This run uses the IHP SG13G2 PDK with a modified .lib file. The gates' delay, capacitance and power values were changed, so the results differ from those of the original IHP SG13G2. The other PDK files (.lef, .gds, wire RC) are unchanged.

[src/rtl/doorlock_pkg.sv]
// Shared types for the keypad door lock: PIN/config packets, controller states
// and the digit comparison helper used by the PIN matcher.
package doorlock_pkg;

    localparam logic [3:0] DIGIT_BLANK = 4'hE;

    typedef logic [3:0][3:0] pin_digits_t;

    typedef struct packed {
        logic        status;
        pin_digits_t digit;
    } pinPac_t;

    typedef struct packed {
        logic        status;
        pin_digits_t digit;
    } user_pin_t;

    // pins[0] is pin1 ... pins[3] is pin4
    typedef struct packed {
        user_pin_t [3:0] pins;
        pin_digits_t     master_pin;
        logic            bip_status;
        logic [6:0]      bip_time;
        logic [6:0]      tranca_aut_time;
    } setupPac_t;

    typedef enum logic [2:0] {
        TRAVADO,
        BLOQUEIO,
        DESTRAVADO,
        PORTA_ABERTA,
        SETUP
    } estado_ctrl_t;

    // A blank key position is stored and compared as digit 0.
    function automatic logic [3:0] norm_digit(input logic [3:0] d);
        return (d == DIGIT_BLANK) ? 4'h0 : d;
    endfunction

    function automatic logic pin_equal(input pin_digits_t a, input pin_digits_t b);
        logic eq;
        eq = 1'b1;
        for (int i = 0; i < 4; i++) begin
            if (norm_digit(a[i]) != norm_digit(b[i])) begin
                eq = 1'b0;
            end
        end
        return eq;
    endfunction

endpackage

[src/rtl/operacional_ctrl_if.sv]
// Bus between the lock sequencer and its surroundings: keypad PIN, stored
// configuration, door/button inputs and the lock outputs.
interface operacional_ctrl_if;

    logic                   sec_tick;
    doorlock_pkg::pinPac_t   pin_in;
    doorlock_pkg::setupPac_t data_setup;
    logic                   sensor_porta;
    logic                   botao_interno;
    logic                   setup_done;
    logic                   tranca;
    logic                   bip;
    logic                   setup_on;
    logic                   bloqueado;
    logic [6:0]             seg_restante;

    modport master (
        output sec_tick, pin_in, data_setup, sensor_porta, botao_interno, setup_done,
        input  tranca, bip, setup_on, bloqueado, seg_restante
    );

    modport slave (
        input  sec_tick, pin_in, data_setup, sensor_porta, botao_interno, setup_done,
        output tranca, bip, setup_on, bloqueado, seg_restante
    );

endinterface

[src/rtl/pin_matcher.sv]
// Combinational PIN check against the four user slots and the master PIN.
// Matches are only reported while the keypad presents an entry (status high).
module pin_matcher
    import doorlock_pkg::*;
(
    input  pinPac_t   pin_in,
    input  setupPac_t data_setup,
    output logic      match_user,
    output logic      match_master
);

    logic [3:0] slot_hit;

    generate
        for (genvar gi = 0; gi < 4; gi++) begin : g_slot
            assign slot_hit[gi] = data_setup.pins[gi].status &&
                                  pin_equal(pin_in.digit, data_setup.pins[gi].digit);
        end
    endgenerate

    assign match_user   = pin_in.status && (|slot_hit);
    assign match_master = pin_in.status && pin_equal(pin_in.digit, data_setup.master_pin);

endmodule

[src/rtl/operacional_ctrl.sv]
// Lock sequencer: bolt, door-open buzzer, failed-attempt lockout and the
// hand-off into setup mode. All outputs are registered.
module operacional_ctrl #(
    parameter int FAIL_T1 = 3,
    parameter int FAIL_T2 = 5,
    parameter int LOCK_T1 = 1,
    parameter int LOCK_T2 = 10,
    parameter int LOCK_T3 = 20
) (
    input  logic                clk,
    input  logic                rst,
    operacional_ctrl_if.slave   bus
);
    import doorlock_pkg::*;

    estado_ctrl_t state_reg;
    logic [3:0]   fail_cnt_reg;
    logic [6:0]   tmr_reg;
    logic [6:0]   seg_reg;
    logic         tranca_reg;
    logic         bip_reg;
    logic         setup_on_reg;
    logic         bloqueado_reg;
    logic         pin_status_reg;
    logic         botao_reg;

    logic         match_user;
    logic         match_master;
    logic         pin_edge;
    logic         botao_edge;
    logic [3:0]   fail_inc;
    logic [6:0]   lock_secs;
    logic         relock_due;
    logic [6:0]   open_tmr_next;

    pin_matcher u_matcher (
        .pin_in       (bus.pin_in),
        .data_setup   (bus.data_setup),
        .match_user   (match_user),
        .match_master (match_master)
    );

    assign pin_edge   = bus.pin_in.status & ~pin_status_reg;
    assign botao_edge = bus.botao_interno & ~botao_reg;
    assign fail_inc   = (fail_cnt_reg == 4'hF) ? 4'hF : fail_cnt_reg + 4'd1;

    always_comb begin
        lock_secs = 7'(LOCK_T1);
        if (int'(fail_inc) > FAIL_T2) begin
            lock_secs = 7'(LOCK_T3);
        end else if (int'(fail_inc) >= FAIL_T2) begin
            lock_secs = 7'(LOCK_T2);
        end
    end

    // ">=" rather than "==" so a zero or freshly lowered relock time still relocks.
    assign relock_due = bus.sec_tick &&
                        (({1'b0, tmr_reg} + 8'd1) >= {1'b0, bus.data_setup.tranca_aut_time});

    assign open_tmr_next = (bus.sec_tick && (tmr_reg != 7'd127)) ? tmr_reg + 7'd1 : tmr_reg;

    always_ff @(posedge clk or negedge rst) begin
        if (!rst) begin
            state_reg      <= TRAVADO;
            fail_cnt_reg   <= '0;
            tmr_reg        <= '0;
            seg_reg        <= '0;
            tranca_reg     <= 1'b1;
            bip_reg        <= 1'b0;
            setup_on_reg   <= 1'b0;
            bloqueado_reg  <= 1'b0;
            pin_status_reg <= 1'b0;
            botao_reg      <= 1'b0;
        end else begin
            pin_status_reg <= bus.pin_in.status;
            botao_reg      <= bus.botao_interno;

            case (state_reg)
                TRAVADO: begin
                    // The button wins over a simultaneous PIN, which is then dropped.
                    if (botao_edge) begin
                        state_reg  <= DESTRAVADO;
                        tranca_reg <= 1'b0;
                        tmr_reg    <= '0;
                    end else if (pin_edge) begin
                        if (match_user || match_master) begin
                            state_reg    <= DESTRAVADO;
                            tranca_reg   <= 1'b0;
                            tmr_reg      <= '0;
                            fail_cnt_reg <= '0;
                        end else begin
                            fail_cnt_reg <= fail_inc;
                            if (int'(fail_inc) >= FAIL_T1) begin
                                state_reg     <= BLOQUEIO;
                                bloqueado_reg <= 1'b1;
                                seg_reg       <= lock_secs;
                            end
                        end
                    end
                end

                BLOQUEIO: begin
                    if (botao_edge) begin
                        state_reg     <= DESTRAVADO;
                        tranca_reg    <= 1'b0;
                        bloqueado_reg <= 1'b0;
                        seg_reg       <= '0;
                        tmr_reg       <= '0;
                    end else if (bus.sec_tick) begin
                        if (seg_reg <= 7'd1) begin
                            state_reg     <= TRAVADO;
                            bloqueado_reg <= 1'b0;
                            seg_reg       <= '0;
                        end else begin
                            seg_reg <= seg_reg - 7'd1;
                        end
                    end
                end

                DESTRAVADO: begin
                    if (bus.sensor_porta) begin
                        state_reg <= PORTA_ABERTA;
                        tmr_reg   <= '0;
                        bip_reg   <= bus.data_setup.bip_status &&
                                     (bus.data_setup.bip_time == 7'd0);
                    end else if (botao_edge || relock_due) begin
                        state_reg  <= TRAVADO;
                        tranca_reg <= 1'b1;
                    end else if (pin_edge && match_master) begin
                        state_reg    <= SETUP;
                        setup_on_reg <= 1'b1;
                        tmr_reg      <= '0;
                    end else if (bus.sec_tick) begin
                        tmr_reg <= tmr_reg + 7'd1;
                    end
                end

                PORTA_ABERTA: begin
                    if (!bus.sensor_porta) begin
                        state_reg <= DESTRAVADO;
                        bip_reg   <= 1'b0;
                        tmr_reg   <= '0;
                    end else begin
                        tmr_reg <= open_tmr_next;
                        bip_reg <= bus.data_setup.bip_status &&
                                   (open_tmr_next >= bus.data_setup.bip_time);
                    end
                end

                SETUP: begin
                    if (bus.setup_done) begin
                        state_reg    <= DESTRAVADO;
                        setup_on_reg <= 1'b0;
                        tmr_reg      <= '0;
                    end
                end

                default: begin
                    state_reg     <= TRAVADO;
                    tranca_reg    <= 1'b1;
                    bip_reg       <= 1'b0;
                    setup_on_reg  <= 1'b0;
                    bloqueado_reg <= 1'b0;
                    seg_reg       <= '0;
                    tmr_reg       <= '0;
                end
            endcase
        end
    end

    assign bus.tranca       = tranca_reg;
    assign bus.bip          = bip_reg;
    assign bus.setup_on     = setup_on_reg;
    assign bus.bloqueado    = bloqueado_reg;
    assign bus.seg_restante = seg_reg;

endmodule

[src/flat_wrapper.sv]
// flat-port wrapper written by rule: the top's interface ports become plain ports
module operacional_ctrl_flat import doorlock_pkg::*;
#(
    parameter int FAIL_T1 = 3,
    parameter int FAIL_T2 = 5,
    parameter int LOCK_T1 = 1,
    parameter int LOCK_T2 = 10,
    parameter int LOCK_T3 = 20
)
  (clk, rst, bus_sec_tick, bus_pin_in, bus_data_setup, bus_sensor_porta, bus_botao_interno, bus_setup_done, bus_tranca, bus_bip, bus_setup_on, bus_bloqueado, bus_seg_restante);
  operacional_ctrl_if bus_i ();
  input  logic clk;
  input  logic rst;
  input wire logic [$bits(bus_i.sec_tick)-1:0] bus_sec_tick;
  input wire logic [$bits(bus_i.pin_in)-1:0] bus_pin_in;
  input wire logic [$bits(bus_i.data_setup)-1:0] bus_data_setup;
  input wire logic [$bits(bus_i.sensor_porta)-1:0] bus_sensor_porta;
  input wire logic [$bits(bus_i.botao_interno)-1:0] bus_botao_interno;
  input wire logic [$bits(bus_i.setup_done)-1:0] bus_setup_done;
  output wire logic [$bits(bus_i.tranca)-1:0] bus_tranca;
  output wire logic [$bits(bus_i.bip)-1:0] bus_bip;
  output wire logic [$bits(bus_i.setup_on)-1:0] bus_setup_on;
  output wire logic [$bits(bus_i.bloqueado)-1:0] bus_bloqueado;
  output wire logic [$bits(bus_i.seg_restante)-1:0] bus_seg_restante;
  assign bus_i.sec_tick = bus_sec_tick;
  assign bus_i.pin_in = bus_pin_in;
  assign bus_i.data_setup = bus_data_setup;
  assign bus_i.sensor_porta = bus_sensor_porta;
  assign bus_i.botao_interno = bus_botao_interno;
  assign bus_i.setup_done = bus_setup_done;
  assign bus_tranca = bus_i.tranca;
  assign bus_bip = bus_i.bip;
  assign bus_setup_on = bus_i.setup_on;
  assign bus_bloqueado = bus_i.bloqueado;
  assign bus_seg_restante = bus_i.seg_restante;
  operacional_ctrl #(.FAIL_T1(FAIL_T1), .FAIL_T2(FAIL_T2), .LOCK_T1(LOCK_T1), .LOCK_T2(LOCK_T2), .LOCK_T3(LOCK_T3)) u_core (.clk(clk), .rst(rst), .bus(bus_i));
endmodule
[config.mk]
export PLATFORM = ihp-sg13g2
export DESIGN_NAME = operacional_ctrl_flat
export DESIGN_NICKNAME = d
export VERILOG_FILES = /design/src/rtl/doorlock_pkg.sv /design/src/rtl/operacional_ctrl_if.sv /design/src/rtl/pin_matcher.sv /design/src/rtl/operacional_ctrl.sv /design/src/flat_wrapper.sv
export SDC_FILE = /design/constraint.sdc
export NUM_CORES = 1
export LEC_CHECK = 0
export ABC_CLOCK_PERIOD_IN_PS = 6900
export BUFFER_PORTS_ARGS = -buffer_cell sg13g2_buf_4
export CORE_UTILIZATION = 30
export CTS_BUF_LIST = sg13g2_buf_4 sg13g2_buf_8
export CTS_CLUSTER_DIAMETER = 30
export DETAILED_ROUTE_END_ITERATION = 12
export LIB_FILES = /design/modified/sg13g2_stdcell_typ_1p20V_25C.lib
export PLACE_DENSITY_LB_ADDON = 0.3
export SKIP_LAST_GASP = 1
export SLEW_MARGIN = 0
export SYNTH_ARGS = -nofsm -noshare
export SYNTH_HDL_FRONTEND = slang
export SYNTH_SLANG_ARGS = --single-unit
[constraint.sdc]
create_clock -name clk -period 6.9 [get_ports clk]
set_input_delay 1.38 -clock clk [delete_from_list [all_inputs] [get_ports clk]]
set_output_delay 1.38 -clock clk [all_outputs]
set_load 0.01 [all_outputs]
[ihp-sg13g2_excerpts/config.mk]
# From ihp-sg13g2/config.mk (excerpt)
# The design's config.mk overrides what is set with ?=.
export DONT_USE_CELLS += \
sg13g2_lgcp_1 \
sg13g2_sighold \
sg13g2_slgcp_1 \
sg13g2_dfrbp_2
export MIN_ROUTING_LAYER    ?= Metal2
export MAX_ROUTING_LAYER    ?= Metal5
[ihp-sg13g2_excerpts/tech.lef]
# From ihp-sg13g2/lef/sg13g2_tech.lef (excerpt)
LAYER Metal2
  TYPE ROUTING ;
  DIRECTION VERTICAL ;
  PITCH 0.48 ;
  WIDTH 0.20 ;
END Metal2
LAYER Metal3
  TYPE ROUTING ;
  DIRECTION HORIZONTAL ;
  PITCH 0.42 ;
  WIDTH 0.20 ;
END Metal3
LAYER Metal4
  TYPE ROUTING ;
  DIRECTION VERTICAL ;
  PITCH 0.48 ;
  WIDTH 0.20 ;
END Metal4
LAYER Metal5
  TYPE ROUTING ;
  DIRECTION HORIZONTAL ;
  PITCH 0.42 ;
  WIDTH 0.20 ;
END Metal5
# From ihp-sg13g2/lef/sg13g2_stdcell.lef (excerpt)
SITE CoreSite
  CLASS CORE ;
  SIZE 0.48 BY 3.78 ;
END CoreSite
[ihp-sg13g2_excerpts/setRC.tcl]
# From ihp-sg13g2/setRC.tcl (excerpt)
# Resistance in kohm and capacitance in pF, per um of wire. Final timing uses extracted values instead.
set_layer_rc -layer Metal2 -resistance 2.53519E-03 -capacitance 1.69121E-04
set_layer_rc -layer Metal3 -resistance 1.54329E-03 -capacitance 1.82832E-04
set_layer_rc -layer Metal4 -resistance 6.31424E-04 -capacitance 1.66454E-04
set_layer_rc -layer Metal5 -resistance 6.84051E-04 -capacitance 8.57431E-05
set_wire_rc -signal -resistance 2.07259E-03 -capacitance 1.73072E-04
set_wire_rc -clock -resistance 2.48603E-03 -capacitance 1.44812E-04
[ihp-sg13g2_excerpts/modified/cells.lib]
/* Modified .lib (not the original IHP SG13G2 values) */
/* Excerpt of the modified library that the flow read. Cells: for some kinds of gate, the type with
   the most instances after synthesis of the first run. It also covers part of the worst setup path
   after layout of the first run. Some of that path's arcs have their delay table, with only the
   index points near the path's slews and loads. Where several tables fit an arc's edges, the
   slowest sets its delay; tables that set no delay on this path are left out. The other tables are
   samples, cut to their first index points. Everything else is left out. */
/* /design/modified/sg13g2_stdcell_typ_1p20V_25C.lib (modified) */
library (sg13g2_stdcell_typ_1p20V_25C) {
  delay_model : table_lookup;
  capacitive_load_unit (1,pf);
  leakage_power_unit : "1pW";
  time_unit : "1ns";
  voltage_unit : "1V";
  input_threshold_pct_fall : 50;
  input_threshold_pct_rise : 50;
  nom_voltage : 1.2;
  output_threshold_pct_fall : 50;
  output_threshold_pct_rise : 50;
  slew_lower_threshold_pct_fall : 20;
  slew_lower_threshold_pct_rise : 20;
  slew_upper_threshold_pct_fall : 80;
  slew_upper_threshold_pct_rise : 80;
  power_lut_template (POWER_7x7ds1) {
    variable_1 : input_transition_time;
    variable_2 : total_output_net_capacitance;
  }
  lu_table_template (TIMING_DELAY_7x7ds1) {
    variable_1 : input_net_transition;
    variable_2 : total_output_net_capacitance;
  }
  power_lut_template (passive_POWER_7x1ds1) {
    variable_1 : input_transition_time;
  }
  cell (sg13g2_a21oi_1) {
    area : 9.072;
    cell_leakage_power : 82.4234;
    pin (Y) {
      direction : "output";
      function : "!((A1*A2)+B1)";
    }
    pin (A1) {
      direction : "input";
      capacitance : 0.00385782;
    }
    pin (A2) {
      direction : "input";
      capacitance : 0.00390335;
    }
    pin (B1) {
      direction : "input";
      capacitance : 0.00368421;
    }
  }
  cell (sg13g2_a221oi_1) {
    area : 14.5152;
    pin (Y) {
      direction : "output";
      function : "!((A1*A2)+(B1*B2)+C1)";
      timing () {
        related_pin : "B1";
        timing_sense : negative_unate;
        timing_type : combinational;
        when : "(A1 * !A2 * B2 * !C1)";
        cell_rise (TIMING_DELAY_7x7ds1) {
          index_1 ("0.174, 0.3294, 0.6408");
          index_2 ("0.001, 0.0234");
          values ( \
            "0.206716, 0.513799", \
            "0.248109, 0.587329", \
            "0.302897, 0.714728" \
          );
        }
      }
    }
    pin (A1) {
      direction : "input";
      capacitance : 0.00379718;
    }
    pin (A2) {
      direction : "input";
      capacitance : 0.00384316;
    }
    pin (B1) {
      direction : "input";
      capacitance : 0.0037434;
    }
    pin (B2) {
      direction : "input";
      capacitance : 0.00386636;
    }
    pin (C1) {
      direction : "input";
      capacitance : 0.00365555;
    }
  }
  cell (sg13g2_a22oi_1) {
    area : 10.8486;
    pin (Y) {
      direction : "output";
      function : "!((A1*A2)+(B1*B2))";
      timing () {
        related_pin : "A2";
        timing_sense : negative_unate;
        timing_type : combinational;
        when : "(A1 * B1)";
        cell_fall (TIMING_DELAY_7x7ds1) {
          index_1 ("0.0966, 0.174, 0.3294");
          index_2 ("0.001, 0.0234, 0.039");
          values ( \
            "0.114714, 0.263799, 0.358123", \
            "0.144699, 0.311482, 0.409257", \
            "0.187547, 0.390337, 0.499281" \
          );
        }
      }
    }
    pin (A1) {
      direction : "input";
      capacitance : 0.00397262;
    }
    pin (A2) {
      direction : "input";
      capacitance : 0.00396248;
    }
    pin (B1) {
      direction : "input";
      capacitance : 0.00388847;
    }
    pin (B2) {
      direction : "input";
      capacitance : 0.0038597;
    }
  }
  cell (sg13g2_and2_1) {
    area : 9.072;
    cell_leakage_power : 60.5484;
    pin (X) {
      direction : "output";
      function : "(A*B)";
      timing () {
        related_pin : "B";
        timing_sense : positive_unate;
        timing_type : combinational;
        cell_fall (TIMING_DELAY_7x7ds1) {
          index_1 ("0.174, 0.3294");
          index_2 ("0.0234, 0.039");
          values ( \
            "0.347132, 0.415294", \
            "0.41821, 0.486364" \
          );
        }
      }
    }
    pin (A) {
      direction : "input";
      capacitance : 0.00223745;
    }
    pin (B) {
      direction : "input";
      capacitance : 0.00223179;
    }
  }
  cell (sg13g2_buf_1) {
    area : 7.2576;
    cell_leakage_power : 48.5395;
    pin (X) {
      direction : "output";
      function : "A";
    }
    pin (A) {
      direction : "input";
      capacitance : 0.00251236;
    }
  }
  cell (sg13g2_buf_4) {
    area : 14.5152;
    pin (X) {
      direction : "output";
      function : "A";
      timing () {
        related_pin : "A";
        timing_sense : positive_unate;
        timing_type : combinational;
        cell_fall (TIMING_DELAY_7x7ds1) {
          index_1 ("0.0186, 0.0966, 0.174");
          index_2 ("0.001, 0.0936, 0.156");
          values ( \
            "0.1124, 0.227963, 0.291706", \
            "0.179721, 0.297099, 0.361125", \
            "0.224145, 0.345278, 0.409246" \
          );
        }
      }
    }
    pin (A) {
      direction : "input";
      capacitance : 0.00410939;
    }
  }
  cell (sg13g2_dfrbpq_1) {
    area : 48.9888;
    cell_leakage_power : 352.256;
    pin (Q) {
      direction : "output";
      function : "IQ";
      timing () {
        related_pin : "CLK";
        timing_sense : non_unate;
        timing_type : rising_edge;
        cell_rise (TIMING_DELAY_7x7ds1) {
          index_1 ("0.0186, 0.0966");
          index_2 ("0.001, 0.0234, 0.039");
          values ( \
            "0.253225, 0.358921, 0.429093", \
            "0.31409, 0.420717, 0.491077" \
          );
        }
      }
    }
    pin (CLK) {
      direction : "input";
      capacitance : 0.00310204;
      internal_power () {
        rise_power (passive_POWER_7x1ds1) {
          index_1 ("0.0186, 0.0966, 0.174");
          values ( \
            "0.0114887, 0.0110869, 0.0111144" \
          );
        }
      }
    }
    pin (D) {
      direction : "input";
      capacitance : 0.00158997;
    }
    pin (RESET_B) {
      direction : "input";
      capacitance : 0.00569706;
    }
    ff (IQ,IQN) {
      clear : "RESET_B'";
      clocked_on : "CLK";
      next_state : "D";
    }
  }
  cell (sg13g2_inv_1) {
    area : 5.4432;
    cell_leakage_power : 40.322;
    pin (Y) {
      direction : "output";
      function : "!(A)";
      timing () {
        related_pin : "A";
        timing_sense : negative_unate;
        timing_type : combinational;
        cell_rise (TIMING_DELAY_7x7ds1) {
          index_1 ("0.0186, 0.0966");
          index_2 ("0.001, 0.0234, 0.039");
          values ( \
            "0.0248833, 0.102725, 0.155046", \
            "0.0481984, 0.154129, 0.208534" \
          );
        }
      }
    }
    pin (A) {
      direction : "input";
      capacitance : 0.0029248;
    }
  }
  cell (sg13g2_mux2_1) {
    area : 18.144;
    cell_leakage_power : 108.389;
    pin (X) {
      direction : "output";
      function : "(!S*A0)+(S*A1)";
      timing () {
        related_pin : "A0";
        timing_sense : positive_unate;
        timing_type : combinational;
        cell_rise (TIMING_DELAY_7x7ds1) {
          index_1 ("0.0186, 0.0966, 0.174");
          index_2 ("0.001, 0.0234, 0.039");
          values ( \
            "0.138417, 0.262146, 0.339918", \
            "0.200638, 0.32495, 0.402891", \
            "0.242979, 0.368855, 0.447047" \
          );
        }
      }
    }
    pin (A0) {
      direction : "input";
      capacitance : 0.00280836;
    }
    pin (A1) {
      direction : "input";
      capacitance : 0.00291346;
    }
    pin (S) {
      direction : "input";
      capacitance : 0.00510081;
    }
  }
  cell (sg13g2_nand2_1) {
    area : 7.2576;
    cell_leakage_power : 38.9979;
    pin (Y) {
      direction : "output";
      function : "!(A*B)";
    }
    pin (A) {
      direction : "input";
      capacitance : 0.00277049;
    }
    pin (B) {
      direction : "input";
      capacitance : 0.002859;
    }
  }
  cell (sg13g2_nand3_1) {
    area : 9.072;
    pin (Y) {
      direction : "output";
      function : "!(A*B*C)";
      timing () {
        related_pin : "A";
        timing_sense : negative_unate;
        timing_type : combinational;
        cell_fall (TIMING_DELAY_7x7ds1) {
          index_1 ("0.0966, 0.174, 0.3294, 0.6408");
          index_2 ("0.001, 0.0234");
          values ( \
            "0.0784453, 0.245302", \
            "0.0967655, 0.285132", \
            "0.122205, 0.351664", \
            "0.159158, 0.453909" \
          );
        }
      }
    }
    pin (A) {
      direction : "input";
      capacitance : 0.00276458;
    }
    pin (B) {
      direction : "input";
      capacitance : 0.00288911;
    }
    pin (C) {
      direction : "input";
      capacitance : 0.00286;
    }
  }
  cell (sg13g2_nand3b_1) {
    area : 12.7008;
    pin (Y) {
      direction : "output";
      function : "!(!A_N*B*C)";
      timing () {
        related_pin : "A_N";
        timing_sense : positive_unate;
        timing_type : combinational;
        cell_fall (TIMING_DELAY_7x7ds1) {
          index_1 ("0.0186, 0.0966");
          index_2 ("0.001, 0.0234");
          values ( \
            "0.0860474, 0.241884", \
            "0.121711, 0.27757" \
          );
        }
      }
    }
    pin (A_N) {
      direction : "input";
      capacitance : 0.00213366;
    }
    pin (B) {
      direction : "input";
      capacitance : 0.00285417;
    }
    pin (C) {
      direction : "input";
      capacitance : 0.00287025;
    }
  }
  cell (sg13g2_nor2_1) {
    area : 7.2576;
    cell_leakage_power : 48.0956;
    pin (Y) {
      direction : "output";
      function : "!(A+B)";
    }
    pin (A) {
      direction : "input";
      capacitance : 0.00279743;
    }
    pin (B) {
      direction : "input";
      capacitance : 0.00268554;
    }
  }
  cell (sg13g2_nor3_1) {
    area : 9.072;
    pin (Y) {
      direction : "output";
      function : "!(A+B+C)";
      timing () {
        related_pin : "A";
        timing_sense : negative_unate;
        timing_type : combinational;
        cell_rise (TIMING_DELAY_7x7ds1) {
          index_1 ("0.0186, 0.0966, 0.174, 0.3294");
          index_2 ("0.001, 0.0234");
          values ( \
            "0.0829079, 0.29765", \
            "0.110527, 0.327223", \
            "0.127301, 0.350658", \
            "0.149719, 0.393142" \
          );
        }
      }
    }
    pin (A) {
      direction : "input";
      capacitance : 0.0027701;
    }
    pin (B) {
      direction : "input";
      capacitance : 0.00278048;
    }
    pin (C) {
      direction : "input";
      capacitance : 0.00266686;
    }
  }
  cell (sg13g2_o21ai_1) {
    area : 9.072;
    cell_leakage_power : 73.4512;
    pin (Y) {
      direction : "output";
      function : "!((A1+A2)*B1)";
      timing () {
        related_pin : "A1";
        timing_sense : negative_unate;
        timing_type : combinational;
        cell_rise (TIMING_DELAY_7x7ds1) {
          index_1 ("0.0186, 0.0966, 0.174");
          index_2 ("0.001, 0.0234");
          values ( \
            "0.090236, 0.301896", \
            "0.12872, 0.345643", \
            "0.153743, 0.383083" \
          );
        }
      }
      internal_power () {
        related_pin : "B1";
        rise_power (POWER_7x7ds1) {
          index_1 ("0.0186, 0.0966, 0.174");
          index_2 ("0.001, 0.0234, 0.039");
          values ( \
            "0.00258921, 0.00337439, 0.00336273", \
            "0.00235473, 0.00301353, 0.00307311", \
            "0.00258143, 0.00279237, 0.00300084" \
          );
        }
      }
    }
    pin (A1) {
      direction : "input";
      capacitance : 0.00330412;
    }
    pin (A2) {
      direction : "input";
      capacitance : 0.00327379;
    }
    pin (B1) {
      direction : "input";
      capacitance : 0.00314544;
    }
  }
  cell (sg13g2_or2_1) {
    area : 9.072;
    cell_leakage_power : 60.8944;
    pin (X) {
      direction : "output";
      function : "(A+B)";
      timing () {
        related_pin : "A";
        timing_sense : positive_unate;
        timing_type : combinational;
        cell_rise (TIMING_DELAY_7x7ds1) {
          index_1 ("0.0186, 0.0966, 0.174");
          index_2 ("0.001, 0.0234, 0.039");
          values ( \
            "0.076095, 0.16516, 0.223795", \
            "0.126266, 0.216038, 0.274744", \
            "0.158621, 0.249566, 0.308217" \
          );
        }
      }
    }
    pin (A) {
      direction : "input";
      capacitance : 0.00259219;
    }
    pin (B) {
      direction : "input";
      capacitance : 0.00241198;
    }
  }
  cell (sg13g2_xnor2_1) {
    area : 14.5152;
    cell_leakage_power : 81.8021;
    pin (Y) {
      direction : "output";
      function : "!(A^B)";
      timing () {
        related_pin : "A";
        timing_sense : non_unate;
        timing_type : combinational;
        cell_rise (TIMING_DELAY_7x7ds1) {
          index_1 ("0.0186, 0.0966");
          index_2 ("0.001, 0.0234");
          values ( \
            "0.0728908, 0.249796", \
            "0.109797, 0.292901" \
          );
        }
      }
      internal_power () {
        related_pin : "B";
        rise_power (POWER_7x7ds1) {
          index_1 ("0.0186, 0.0966");
          index_2 ("0.001, 0.0234, 0.039");
          values ( \
            "0.0121706, 0.01212, 0.0118439", \
            "0.0116547, 0.0118959, 0.0118373" \
          );
        }
      }
    }
    pin (A) {
      direction : "input";
      capacitance : 0.0059591;
    }
    pin (B) {
      direction : "input";
      capacitance : 0.00539361;
    }
  }
}
The following results are with the modified .lib, not the original.
* Word-level counts from Yosys, hierarchy flattened *
Index checks and enable logic that the tools add are counted.

operators by class
  add/sub/neg operators = 4
  order comparisons = 6
  bitwise gates (word level) = 9
  reductions and logical operators = 28
  equality and inequality tests = 70
  multiplexer cells = 104

operators with widths
  kind                                                             count
  2-to-1 mux 7 bit                                                 18
  2-to-1 mux 4 bit                                                 27
  equality test 4 bit (second input constant)                      25
  inequality test 4 bit                                            20
  2-to-1 mux 1 bit                                                 39
  2-to-1 mux 3 bit                                                 12
  case mux 7 bit (5 select lines)                                  1
  case mux 7 bit (3 select lines)                                  1
  AND reduction 6 bit                                              3
  case mux 3 bit (5 select lines)                                  1
  inequality test 2 bit (second input constant)                    7
  AND reduction 7 bit                                              2
  logical AND 1 bit                                                11
  inequality test 2 x 1 -> 1 bit (second input constant)           5
  inequality test 3 x 1 -> 1 bit (second input constant)           3
  case mux 1 bit (3 select lines)                                  3
  OR reduction 3 bit                                               3
  adder 7 x 1 -> 8 bit (second input constant)                     1
  >= comparator 8 x 7 -> 1 bit                                     1
  adder 7 x 1 -> 7 bit (second input constant)                     1
  >= comparator 7 bit                                              1
  less-or-equal comparator 7 x 1 -> 1 bit (second input constant)  1
  logical NOT 7 bit                                                1
  inequality test 7 bit (second input constant)                    1
  other kinds (24)                                                 33

word-level totals
  logic and storage cells = 231
  output and inout port bits = 11
  register bits after elaboration = 27

* Logic depth before layout (Yosys ltp) *
Gate-level depths: netlist of the first run.

  depth after elaboration = 15
  depth in mapped cells = 14
  depth with buffers taken out = 10

* Cells and area by module *
A second synthesis of the first run with hierarchy kept.

unflattened totals
  cell total of the unflattened synthesis = 612
  area total of the unflattened synthesis = 7195.0 um^2

by module, submodules not included
  module            area each (um^2)  seq. area each (um^2)  instances  cells each
  operacional_ctrl  3813.3            1322.7                 1          301
  pin_matcher       3381.6            0.0                    1          311

* Worst setup path before layout of the first run *
No wires, ideal clock.

  path type = input -> register
  start = input bus_pin_in[4]
  end = register u_core.setup_on_reg (netlist: u_core.bus.setup_on)
  library setup time = 0.196 ns
  data arrival time = 4.031 ns
  setup slack = 2.673 ns
  cell stages on the path = 13
  path through = buf_8 -> nand3b_1 -> buf_4 -> and2_2 -> buf_8 -> a221oi_1 -> a22oi_1 -> nor3_1 -> a22oi_1 -> a21o_1 -> a221oi_1 -> and4_1 -> a21o_1

on the way
  cells in the longest elaborated chain, start to end = 10

RTL lines
  element                                              RTL line                 text
  start: declaration                                   flat_wrapper.sv:15       input wire logic [$bits(bus_i.pin_in)-1:0] bus_pin_in;
  equality test 4 bit                                  doorlock_pkg.sv:38       return (d == DIGIT_BLANK) ? 4'h0 : d;
  2-to-1 mux 4 bit (*)                                 doorlock_pkg.sv:38
  inequality test 4 bit (*)                            doorlock_pkg.sv:45       if (norm_digit(a[i]) != norm_digit(b[i])) begin
  2-to-1 mux 1 bit (*) (3 in series)                   doorlock_pkg.sv:45
  logical AND 1 bit (*)                                pin_matcher.sv:22        assign match_master = pin_in.status && pin_equal(pin_in.digit, data_setup.master_pin);
  logical AND 1 bit (*)                                operacional_ctrl.sv:129  end else if (pin_edge && match_master) begin
  inequality test 2 x 1 -> 1 bit (no source line) (*)  n/a
  AND reduction 5 bit (no source line) (*)             n/a
  end signal: assignment                               operacional_ctrl.sv:131  setup_on_reg <= 1'b1;
  end signal: assignment                               operacional_ctrl.sv:153  setup_on_reg <= 1'b0;
  end signal: assignment                               operacional_ctrl.sv:162  setup_on_reg <= 1'b0;
  end: declaration                                     operacional_ctrl.sv:22   logic setup_on_reg;

Every way passes the cells marked *; elsewhere a longest branch is shown, timed or not.
A chain may end at the register's enable or synchronous reset.

* Worst setup path in the final report of the first run *
  start = input bus_pin_in[8]
  end = register u_core.tmr_reg[1]

on the way
  cells in the longest elaborated chain, start to end = 11
  elaborated cells on any way between the ends = 33

RTL lines
  element                                                                                         RTL line                                         text
  equality test 4 bit                                                                             doorlock_pkg.sv:38
  2-to-1 mux 4 bit (*)                                                                            doorlock_pkg.sv:38
  inequality test 4 bit                                                                           doorlock_pkg.sv:45
  2-to-1 mux 1 bit (2 in series)                                                                  doorlock_pkg.sv:45
  logical AND 1 bit, on equally long branches                                                     pin_matcher.sv:16, pin_matcher.sv:22
  OR reduction 4 bit / logical AND 1 bit (equally long branches)                                  pin_matcher.sv:21, operacional_ctrl.sv:129
  logical AND 1 bit / 2-to-1 mux 7 bit (equally long branches)                                    pin_matcher.sv:21, operacional_ctrl.sv:129
  logical OR 1 bit / 2-to-1 mux 7 bit (equally long branches)                                     operacional_ctrl.sv:86, operacional_ctrl.sv:126
  inequality test 3 x 1 -> 1 bit (no source line) / 2-to-1 mux 7 bit (equally long branches)      n/a
  AND reduction 6 bit (no source line) / case mux 7 bit (5 select lines) (equally long branches)  n/a
  end signal: assignment                                                                          operacional_ctrl.sv:134                          tmr_reg <= tmr_reg + 7'd1;
  end signal: assignment                                                                          operacional_ctrl.sv:144                          tmr_reg <= open_tmr_next;
  end: declaration                                                                                operacional_ctrl.sv:18                           logic [6:0] tmr_reg;

Every way passes the cells marked *; elsewhere a longest branch is shown, timed or not. The select of a mux whose other input is x is not followed.

* Cells and area after synthesis of the first run, for the excerpt's cell types *
instances and area
  cell              count  total area (um^2)
  o21ai_1           92     834.6
  nand2_1           58     420.9
  nor2_1            47     341.1
  inv_1             40     217.7
  a21oi_1           38     344.7
  xnor2_1           34     493.5
  a221oi_1          31     450.0
  and2_1            29     263.1
  dfrbpq_1          27     1322.7
  a22oi_1           23     249.5
  nand3b_1          20     254.0
  nand3_1           19     172.4
  buf_1             15     108.9
  nor3_1            12     108.9
  mux2_1            10     181.4
  buf_4             9      130.6
  or2_1             9      81.6
  other types (21)  181    2157.3
  total             694    8133.1

* Worst setup path after layout of the first run, arc by arc *
Loads are pin plus wire capacitance. Wire resistance can move a delay away from a plain table lookup.

launch
  path type = input -> register
  arrival at the input port = 1.3800 ns

arc by arc
  cell      arc     edges       input wire delay (ns)  input slew (ns)  fanout  load capacitance (pF)  cell delay (ns)
  buf_4     A->X    fall->fall  0.0001                 0.0001           8       0.0520                 0.1590
  nand3b_1  A_N->Y  fall->fall  0.0016                 0.0952           4       0.0170                 0.2324
  and2_1    B->X    fall->fall  0.0001                 0.1843           5       0.0245                 0.3564
  buf_1     A->X    fall->fall  0.0001                 0.1620           7       0.0393                 0.3522
  a221oi_1  B1->Y   fall->rise  0.0007                 0.2294           1       0.0056                 0.2863
  a22oi_1   A2->Y   rise->fall  0.0001                 0.2077           2       0.0101                 0.2248
  nor3_1    A->Y    fall->rise  0.0002                 0.1480           1       0.0052                 0.1632
  a22oi_1   A2->Y   rise->fall  0.0000                 0.1192           2       0.0174                 0.2363
  and4_2    C->X    fall->fall  0.0004                 0.2005           2       0.0085                 0.3404
  nor4_1    B->Y    fall->rise  0.0001                 0.0683           3       0.0134                 0.2968
  buf_1     A->X    rise->rise  0.0002                 0.2956           7       0.0336                 0.4033
  nand3_1   A->Y    rise->fall  0.0006                 0.2584           1       0.0041                 0.1396
  a21o_1    A2->X   fall->fall  0.0000                 0.1075           1       0.0024                 0.2030

end of the path
  data arrival time = 4.7778 ns
  required time = 7.0081 ns
  setup slack = 2.2303 ns

The following results are with the modified .lib, not the original.
==> impl_metrics.yaml, run 1 <==
timing:
  drv_fanout: 0
  fin_crit_sh_pct: 67.7
  min_period_ns: 4.67
  rsz0062_at_grt: "false"
  worst_pin_slew_ns: 0.492
  max-slew-margin-rel_pct: 80.4
  setup_viol: 0
  hold_viol_final: 0
  fin_worst_skew_ns: 0.00551
  setup_tns_ns: 0
  drv_slew: 0
  max_freq_ghz: 0.214
  worst_slack_ns: 2.23
placed_design:
  globalplace.congestion: 0.570
  dp_slack_ns: 1.93
  io_buffer_count: 132
  place.detailed.hpwl_mm: 19.6
critical_path:
  max_stage_delay_ns: 0.40
  path_cells: "buf_4 > nand3b_1 > and2_1 > buf_1 > a221oi_1 > a22oi_1 > nor3_1 > a22oi_1 > and4_2 > nor4_1 > buf_1 > nand3_1 > a21o_1"
  cp.arrival_ns: 4.78
  slowest_stage: "buf_1"
  crit_start: "bus_pin_in[8]"
  critPathKind: "input port to flop"
  path_max_fanout: 8
  regToRegStartpoint: "u_core.tmr_reg[2]"
  end_kind: "flop"
  startpoint_type: "input port"
  critical_path_required_ns: 7.01
synthesis:
  ys_top_cells_by_count: "o21ai_1 (92), nand2_1 (58), nor2_1 (47), inv_1 (40), a21oi_1 (38)"
  synthDistinctLibCells: 38
  synth_top_cell_by_area: "dfrbpq_1"
  mappedNetlistArea_mm2: 0.00813
  synth_fp_nets: 816
  synth_warnings: 1
  yosysMostFrequentCell: "o21ai_1"
  synthFlopType: "dfrbpq_1"
  synthCells: 694
  synth_seq_cells: 27
  synth_area_per_cell_um2: 11.7
  synth.top_cell.area_share_pct: 16.3
  synthTopCellsByArea: "dfrbpq_1 (16%), o21ai_1 (10%), xnor2_1 (6.1%)"
  yosysSeqAreaShare_pct: 16.3
die:
  io_pins: 133
  start_util_pct: 30.5
  core_mm2: 0.0267
  die_height_um: 200
  die_area_mm2: 0.0399
  rows: 43
  die_w_um: 200
  well_tap_count: 0
clocking:
  postCtsSetupBuffers: 0
  hold_buffers: 0
  cts_buffers: 5
  clk_latency_ns: 0.29
  clockBufferDepth: 2
  root_buffer: "buf_8"
  ctsResizeCount: 0
  clk_pin_slew_ns: 0.06
  cts_num_sinks: 27
  cts_tree: "done"
  cts-htree-levels: 2
power_and_ir_drop:
  p_leak_uw: 0.757
  ir_worst_vdd_mv: 2.47
  powerDensity_mw_per_mm2: 95.5
global_routing:
  antenna_found_initial: 0
  grt_overflow: 0
  track_usage_pct: 7.45
  grt_start_max_net_pins: 9
  grt_pass1_wl_mm: 34.6
  grt_pass1_vias: 5286
route:
  wire_per_inst_um: 27.8
  ant_nets: 0
  vias_per_cell: 6.59
  drc: 0
  drt_wl_total_mm: 22.5
  vias: 5337
  first_pass_iters: 5
  drt_iter0_markers: 358
cells_and_area:
  num-nets-final: 933
  drive_above_1_share_pct: 18.1
  n_antenna_cell: 0
  area_delta_synth_final_pct: 20.1
min_path:
  min_from: "u_core.bus.seg_restante[6]"
  hp-class: "flop to flop"
status:
  outcome: "finished, final reports clean"
job:
  maxCapViolCount: 0
==> power breakdown <==
group / switching (uW) / internal [uW]
sequential: 41.3 / 298
combinational: 247 / 250
clock: 41.3 / 54.4
total: 330 / 602
==> per-stage QoR <==
step                hold slack [ns]  power (uW)  instances  utilization, %  cell area [um^2]
floorplan                     0.468         699        694               -              8130
global placement              0.479         839        804            36.1              9640
detailed placement            0.479         837        804            36.1              9640
CTS                           0.507         933        810            36.6              9770
global route                  0.543         993        810            36.6              9770
finish                        0.493         932        810            36.6              9770
==> critical path, delay by kind of cell <==
| family | cells | cell delay [ns] |
|---|---|---|
| simple gates | 6 | 1.53 |
| compound gates | 4 | 0.95 |
| buf+inv | 3 | 0.91 |
==> cell type report <==
class                           count  area, um^2
Fill cell                        1808       16900
Timing Repair Buffer              150        2050
Multi-Input combinational cell    586        6050
Clock buffer                        5         118
Clock inverter                      1        5.44
Inverter                           41         225
Sequential cell                    27        1320
==> worst paths after layout <==
kind                                                    to  slack (ns)  cells after the start
min in group asynchronous                   u_core.bus.bip        1.50                      1
max in group asynchronous              u_core.state_reg[1]        4.27                      3
worst min-delay path            u_core.bus.seg_restante[6]        0.49                      2
worst min register to register  u_core.bus.seg_restante[6]        0.49                      2
worst max register to register           u_core.tmr_reg[1]        3.36                     11
worst max-delay path                     u_core.tmr_reg[1]        2.23                     13
==> cells by family (layout without fill, tap and decap cells) <==
logic type             Yosys count  after routing  share of synthesized area [%]
XOR/XNOR                        52             52                           9.28
buffers and inverters           81            197                           9.37
AND/OR/NAND/NOR                318            318                           36.1
multiplexers                    12             12                           2.72
flip-flops                      27             27                           16.3
AO/OA/AOI/OAI                  204            204                           26.2
==> placed cells by master, fill, tap and decap left out, drive strengths merged <==
cell    count
mux2       12
nor4       26
a221oi     31
nor2b      25
o21ai      92
or4         1
xnor2      34
nor3       12
a22oi      23
and2       31
nand2b     29
nand4      31
and3        4
or2        10
nand3b     20
a21o       19
and4        3
dfrbpq     27
a21oi      39
nor2       47
buf       155
nand2      58
or3         2
inv        42
nand3      19
xor2       18
==> layer usage <==
metal   global-route usage, %  share of wire, %  routed length, um  vias to the layer above
Metal1                      -                 -                  -                     2754
Metal4                      0               3.1                689                        0
Metal5                      0                 0                  0                        -
Metal3                   12.1                46              10400                      114
Metal2                   18.3                51              11400                     2469
Power figures use the tool's default switching activity.
==> inputs of run 2 (changes only) <==
- ABC_CLOCK_PERIOD_IN_PS: 6900 -> 4200
- clock period: 6.9 -> 4.2 ns (I/O delays scaled with it)
The following results are with the modified .lib, not the original.
==> impl_metrics.yaml, run 2 (synthesis results as in run 1) <==
status:
  outcome: "finished, final reports clean"
clocking:
  clk_latency_ns: 0.29
  clockBufferDepth: 2
  clk_pin_slew_ns: 0.06
  cts_buffers: 5
  cts-htree-levels: 2
  postCtsSetupBuffers: 0
  cts_tree: "done"
  cts_num_sinks: 27
  ctsResizeCount: 0
  hold_buffers: 0
  root_buffer: "buf_8"
power_and_ir_drop:
  powerDensity_mw_per_mm2: 157
  seqPwrFrac_pct: 36.0
  fin_total_pwr_uw: 1550
  p_leak_uw: 0.748
  p_comb_share_pct: 53.8
  net-switching-power_uw: 554
  p_int_uw: 994
  pwr-share-clk_pct: 10.3
  sw_frac_of_total_pct: 35.8
  ir_worst_vdd_mv: 3.09
critical_path:
  cp.arrival_ns: 3.79
  reg2regPathDepth: 12
  max_stage_delay_ns: 0.34
  crit_cells: 13
  end_kind: "flop"
  path_cells: "buf_4 > nand3b_1 > and2_1 > buf_1 > and2_1 > a22oi_1 > nor3_1 > a22oi_1 > and4_2 > nor4_1 > buf_1 > a21oi_1 > a21oi_1"
  slowest_stage: "and2_1"
  worstReg2RegEnd: "u_core.tmr_reg[6]"
  startpoint_type: "input port"
  crit_buf_inv: 3
  critical_path_required_ns: 4.28
  regToRegStartpoint: "u_core.tmr_reg[1]"
  critPathKind: "input port to flop"
  reg2reg_slack_ns: 0.92
  crit_start: "bus_pin_in[0]"
  path_max_fanout: 8
  endpoint: "u_core.tmr_reg[6]"
  crit_family: "simple AND/OR/NAND/NOR gates"
timing:
  hold_viol_final: 0
  drv_slew: 0
  rsz0062_at_grt: "false"
  max_freq_ghz: 0.270
  max-slew-margin-rel_pct: 77.0
  min_period_ns: 3.71
  fin_worst_skew_ns: 0.00362
  worst_slack_ns: 0.491
  worst_pin_slew_ns: 0.577
  drv_fanout: 0
  fin_crit_sh_pct: 88.3
  worst_hold_slack_ns: 0.502
  setup_viol: 0
  setup_tns_ns: 0
die:
  die_w_um: 200
  die_area_mm2: 0.0399
  rows: 43
  start_util_pct: 30.5
  well_tap_count: 0
  io_pins: 133
  die_height_um: 200
  core_mm2: 0.0267
route:
  vias: 5349
  drt_wl_total_mm: 22.9
  drc: 0
  drt_iter0_markers: 328
  metal2_length_mm: 11.5
  dr_wl_metal3_mm: 10.9
  metal4_length_um: 554
  wire_per_inst_um: 28.0
  first_pass_iters: 4
  vias_per_cell: 6.54
  ant_nets: 0
cells_and_area:
  drive_above_1_share_pct: 18.3
  fin_area_mm2: 0.00984
  multi_input_area_mm2: 0.00605
  num-nets-final: 941
  seq_area_mm2: 0.00132
  n_fill_cell: 1832
  layout_commonest_cell: "buf_4"
  n_antenna_cell: 0
  area_delta_synth_final_pct: 20.9
  final_cell_mix: "buf_4 (133), o21ai_1 (92), nand2_1 (58)"
job:
  maxCapViolCount: 0
min_path:
  hp-class: "flop to flop"
global_routing:
  antenna_found_initial: 0
  grt_overflow: 0
  grt_start_max_net_pins: 9
  track_usage_pct: 7.62
  grt_pass1_vias: 5368
  grt_pass1_wl_mm: 35.3
placed_design:
  globalplace.congestion: 0.561
  placed_cell_area_mm2: 0.00971
  io_buffer_count: 132
  dp_slack_ns: 0.206
  place.detailed.hpwl_mm: 20.0
==> run 2: worst min-delay path by stage <==
stage / cells after the start / startpoint / endpoint / slack, ns
after detailed placement: 2 / u_core.bus.bloqueado / u_core.bus.bloqueado / 0.48
after global placement: 2 / u_core.bus.seg_restante[6] / u_core.bus.seg_restante[6] / 0.48
final: 2 / u_core.bus.bloqueado / u_core.bus.bloqueado / 0.50
after floorplan: 2 / u_core.bus.seg_restante[6] / u_core.bus.seg_restante[6] / 0.47
after CTS: 2 / u_core.bus.bloqueado / u_core.bus.bloqueado / 0.51
after global routing: 2 / u_core.bus.bloqueado / u_core.bus.bloqueado / 0.55
==> run 2: per-stage QoR <==
step / instances / utilization, %
global placement: 812 / 36.4
finish: 818 / 36.9
floorplan: 694 / -
global route: 818 / 36.9
CTS: 818 / 36.9
detailed placement: 812 / 36.4
==> run 2: power groups by stage <==
stage          Combinational, uW  Sequential [uW]  Clock (uW)
5_1_grt                      909              566         169
6_report                     833              557         159
3_3_place_gp                 825              565           0
2_1_floorplan                614              535           0
3_5_place_dp                 826              564           0
4_1_cts                      830              558         161
==> run 2: layout make-up <==
type                       count  area share [%]
inverter                      41            2.29
multi-input combinational    586            61.5
sequential                    27            13.4
timing repair buffer         158            21.5
clock buffer                   5            1.20
clock inverter                 1          0.0553
==> run 2: worst min-delay path: stages, from the launching register on <==
cell	delay, ns
dfrbpq_1	0.32
inv_1	0.05
a22oi_1	0.08
==> run 2: layer usage <==
layer	global-route usage (%)	share of wire, %	vias up
Metal3	12.6	47	104
Metal1	-	-	2765
Metal4	0	2.4	0
Metal5	0	0	-
Metal2	18.4	50	2480
==> inputs of run 3 (changes only) <==
- ABC_CLOCK_PERIOD_IN_PS: 4200 -> 4560
- clock period: 4.2 -> 4.56 ns (I/O delays scaled with it)
The following results are with the modified .lib, not the original.
==> impl_metrics.yaml, run 3 (synthesis results as in run 1) <==
status:
  outcome: "finished, final reports clean"
timing:
  rsz0062_at_grt: "false"
  fin_worst_skew_ns: 0.00319
  max_freq_ghz: 0.250
  worst_pin_slew_ns: 0.621
  setup_viol: 0
  setup_tns_ns: 0
  hold_viol_final: 0
  fin_crit_sh_pct: 87.9
  worst_hold_slack_ns: 0.509
  max-slew-margin-rel_pct: 75.2
  drv_slew: 0
  min_period_ns: 4.01
  drv_fanout: 0
cells_and_area:
  n_antenna_cell: 0
  n_fill_cell: 1828
  drive_above_1_share_pct: 18.3
  stdcell_count: 813
  seq_area_mm2: 0.00132
  final_cell_mix: "buf_4 (133), o21ai_1 (92), nand2_1 (58)"
  layout_commonest_cell: "buf_4"
  num-nets-final: 936
  area_delta_synth_final_pct: 20.5
  multi_input_area_mm2: 0.00605
clocking:
  root_buffer: "buf_8"
  clk_latency_ns: 0.29
  hold_buffers: 0
  cts_buffers: 5
  cts_num_sinks: 27
  cts_tree: "done"
  clk_pin_slew_ns: 0.06
  clockBufferDepth: 2
  cts-htree-levels: 2
  ctsResizeCount: 0
  postCtsSetupBuffers: 0
global_routing:
  use_metal4_pct: 0.189
  grt_overflow: 0
  grt_pass1_vias: 5391
  use_metal3_pct: 12.0
  grt_start_max_net_pins: 9
  busiest_layer: "Metal2"
  track_usage_pct: 7.47
  grt_pass1_wl_mm: 34.9
  antenna_found_initial: 0
  grt_use_metal2_pct: 18.4
power_and_ir_drop:
  ir_worst_vdd_mv: 2.91
  powerDensity_mw_per_mm2: 145
  p_leak_uw: 0.751
die:
  well_tap_count: 0
  start_util_pct: 30.5
  rows: 43
  die_w_um: 200
  die_area_mm2: 0.0399
  core_mm2: 0.0267
  die_height_um: 200
  io_pins: 133
critical_path:
  critPathKind: "input port to flop"
  end_kind: "flop"
  path_max_fanout: 7
  critical_path_required_ns: 4.67
  path_cells: "buf_4 > nand3b_1 > and2_2 > buf_1 > o21ai_1 > a221oi_1 > nor4_1 > a22oi_1 > and4_2 > nor4_1 > buf_2 > nand3_1 > a21o_1"
  cp.arrival_ns: 4.11
  startpoint_type: "input port"
  crit_top_cell: "nor4_1"
  max_stage_delay_ns: 0.41
  slowest_stage: "and2_2"
route:
  drc: 0
  ant_nets: 0
  wire_per_inst_um: 27.6
  vias_per_cell: 6.45
  drt_wl_total_mm: 22.5
  first_pass_iters: 4
  vias: 5241
  drt_iter0_markers: 352
placed_design:
  place.detailed.hpwl_mm: 19.6
  globalplace.congestion: 0.566
  dpl.cell_count: 807
  io_buffer_count: 132
min_path:
  hp-class: "flop to flop"
job:
  maxCapViolCount: 0
run 3: cell types whose count changed in the layout (fill, tap and decap cells not counted):
cell	change
buf_1	-4
buf_2	-1
run 3: worst paths after layout:
path | start | cells after the start | end | slack (ns)
max | bus_pin_in[6] | 13 | u_core.tmr_reg[1] | 0.55
min | u_core.bus.bloqueado | 2 | u_core.bus.bloqueado | 0.51
max reg2reg | u_core.tmr_reg[0] | 11 | u_core.tmr_reg[1] | 1.06
min reg2reg | u_core.bus.bloqueado | 2 | u_core.bus.bloqueado | 0.51
max in group asynchronous | rst | 3 | u_core.tmr_reg[3] | 2.50
min in group asynchronous | rst | 1 | u_core.bus.seg_restante[1] | 0.99
run 3: power breakdown:
part / total (uW) / internal, uW / switching, uW
Clock: 146 / 82.4 / 63.2
Combinational: 758 / 381 / 377
Sequential: 513 / 450 / 62.8
run 3: critical path, delay by kind of cell:
kind	cells	cell delay, ns
buffers and inverters	3	0.79
AO/OA/AOI/OAI	4	0.81
AND/OR/NAND/NOR	6	1.59
run 3: final cells by class:
type / count / share of cell area, %
Clock buffer: 5 / 1.20
Clock inverter: 1 / 0.0556
Inverter: 41 / 2.30
Multi-Input combinational cell: 586 / 61.7
Sequential cell: 27 / 13.5
Timing Repair Buffer: 153 / 21.2
run 3: metrics by stage:
| stage | worst slack, ns | power, uW | util [%] | area [um^2] |
|---|---|---|---|---|
| final | 0.553 | 1420 | 36.7 | 9800 |
| after global routing | 0.293 | 1510 | 36.7 | 9800 |
| after CTS | 0.580 | 1420 | 36.7 | 9800 |
| after detailed placement | 0.272 | 1270 | 36.3 | 9670 |
| after global placement | 0.291 | 1270 | 36.3 | 9670 |
| after floorplan | 0.801 | 1060 | - | 8130 |
run 3: per-layer routing:
metal	routed length (um)	part of all wire (%)
Metal5	0	0
Metal4	620	2.8
Metal3	10300	46
Metal2	11500	51
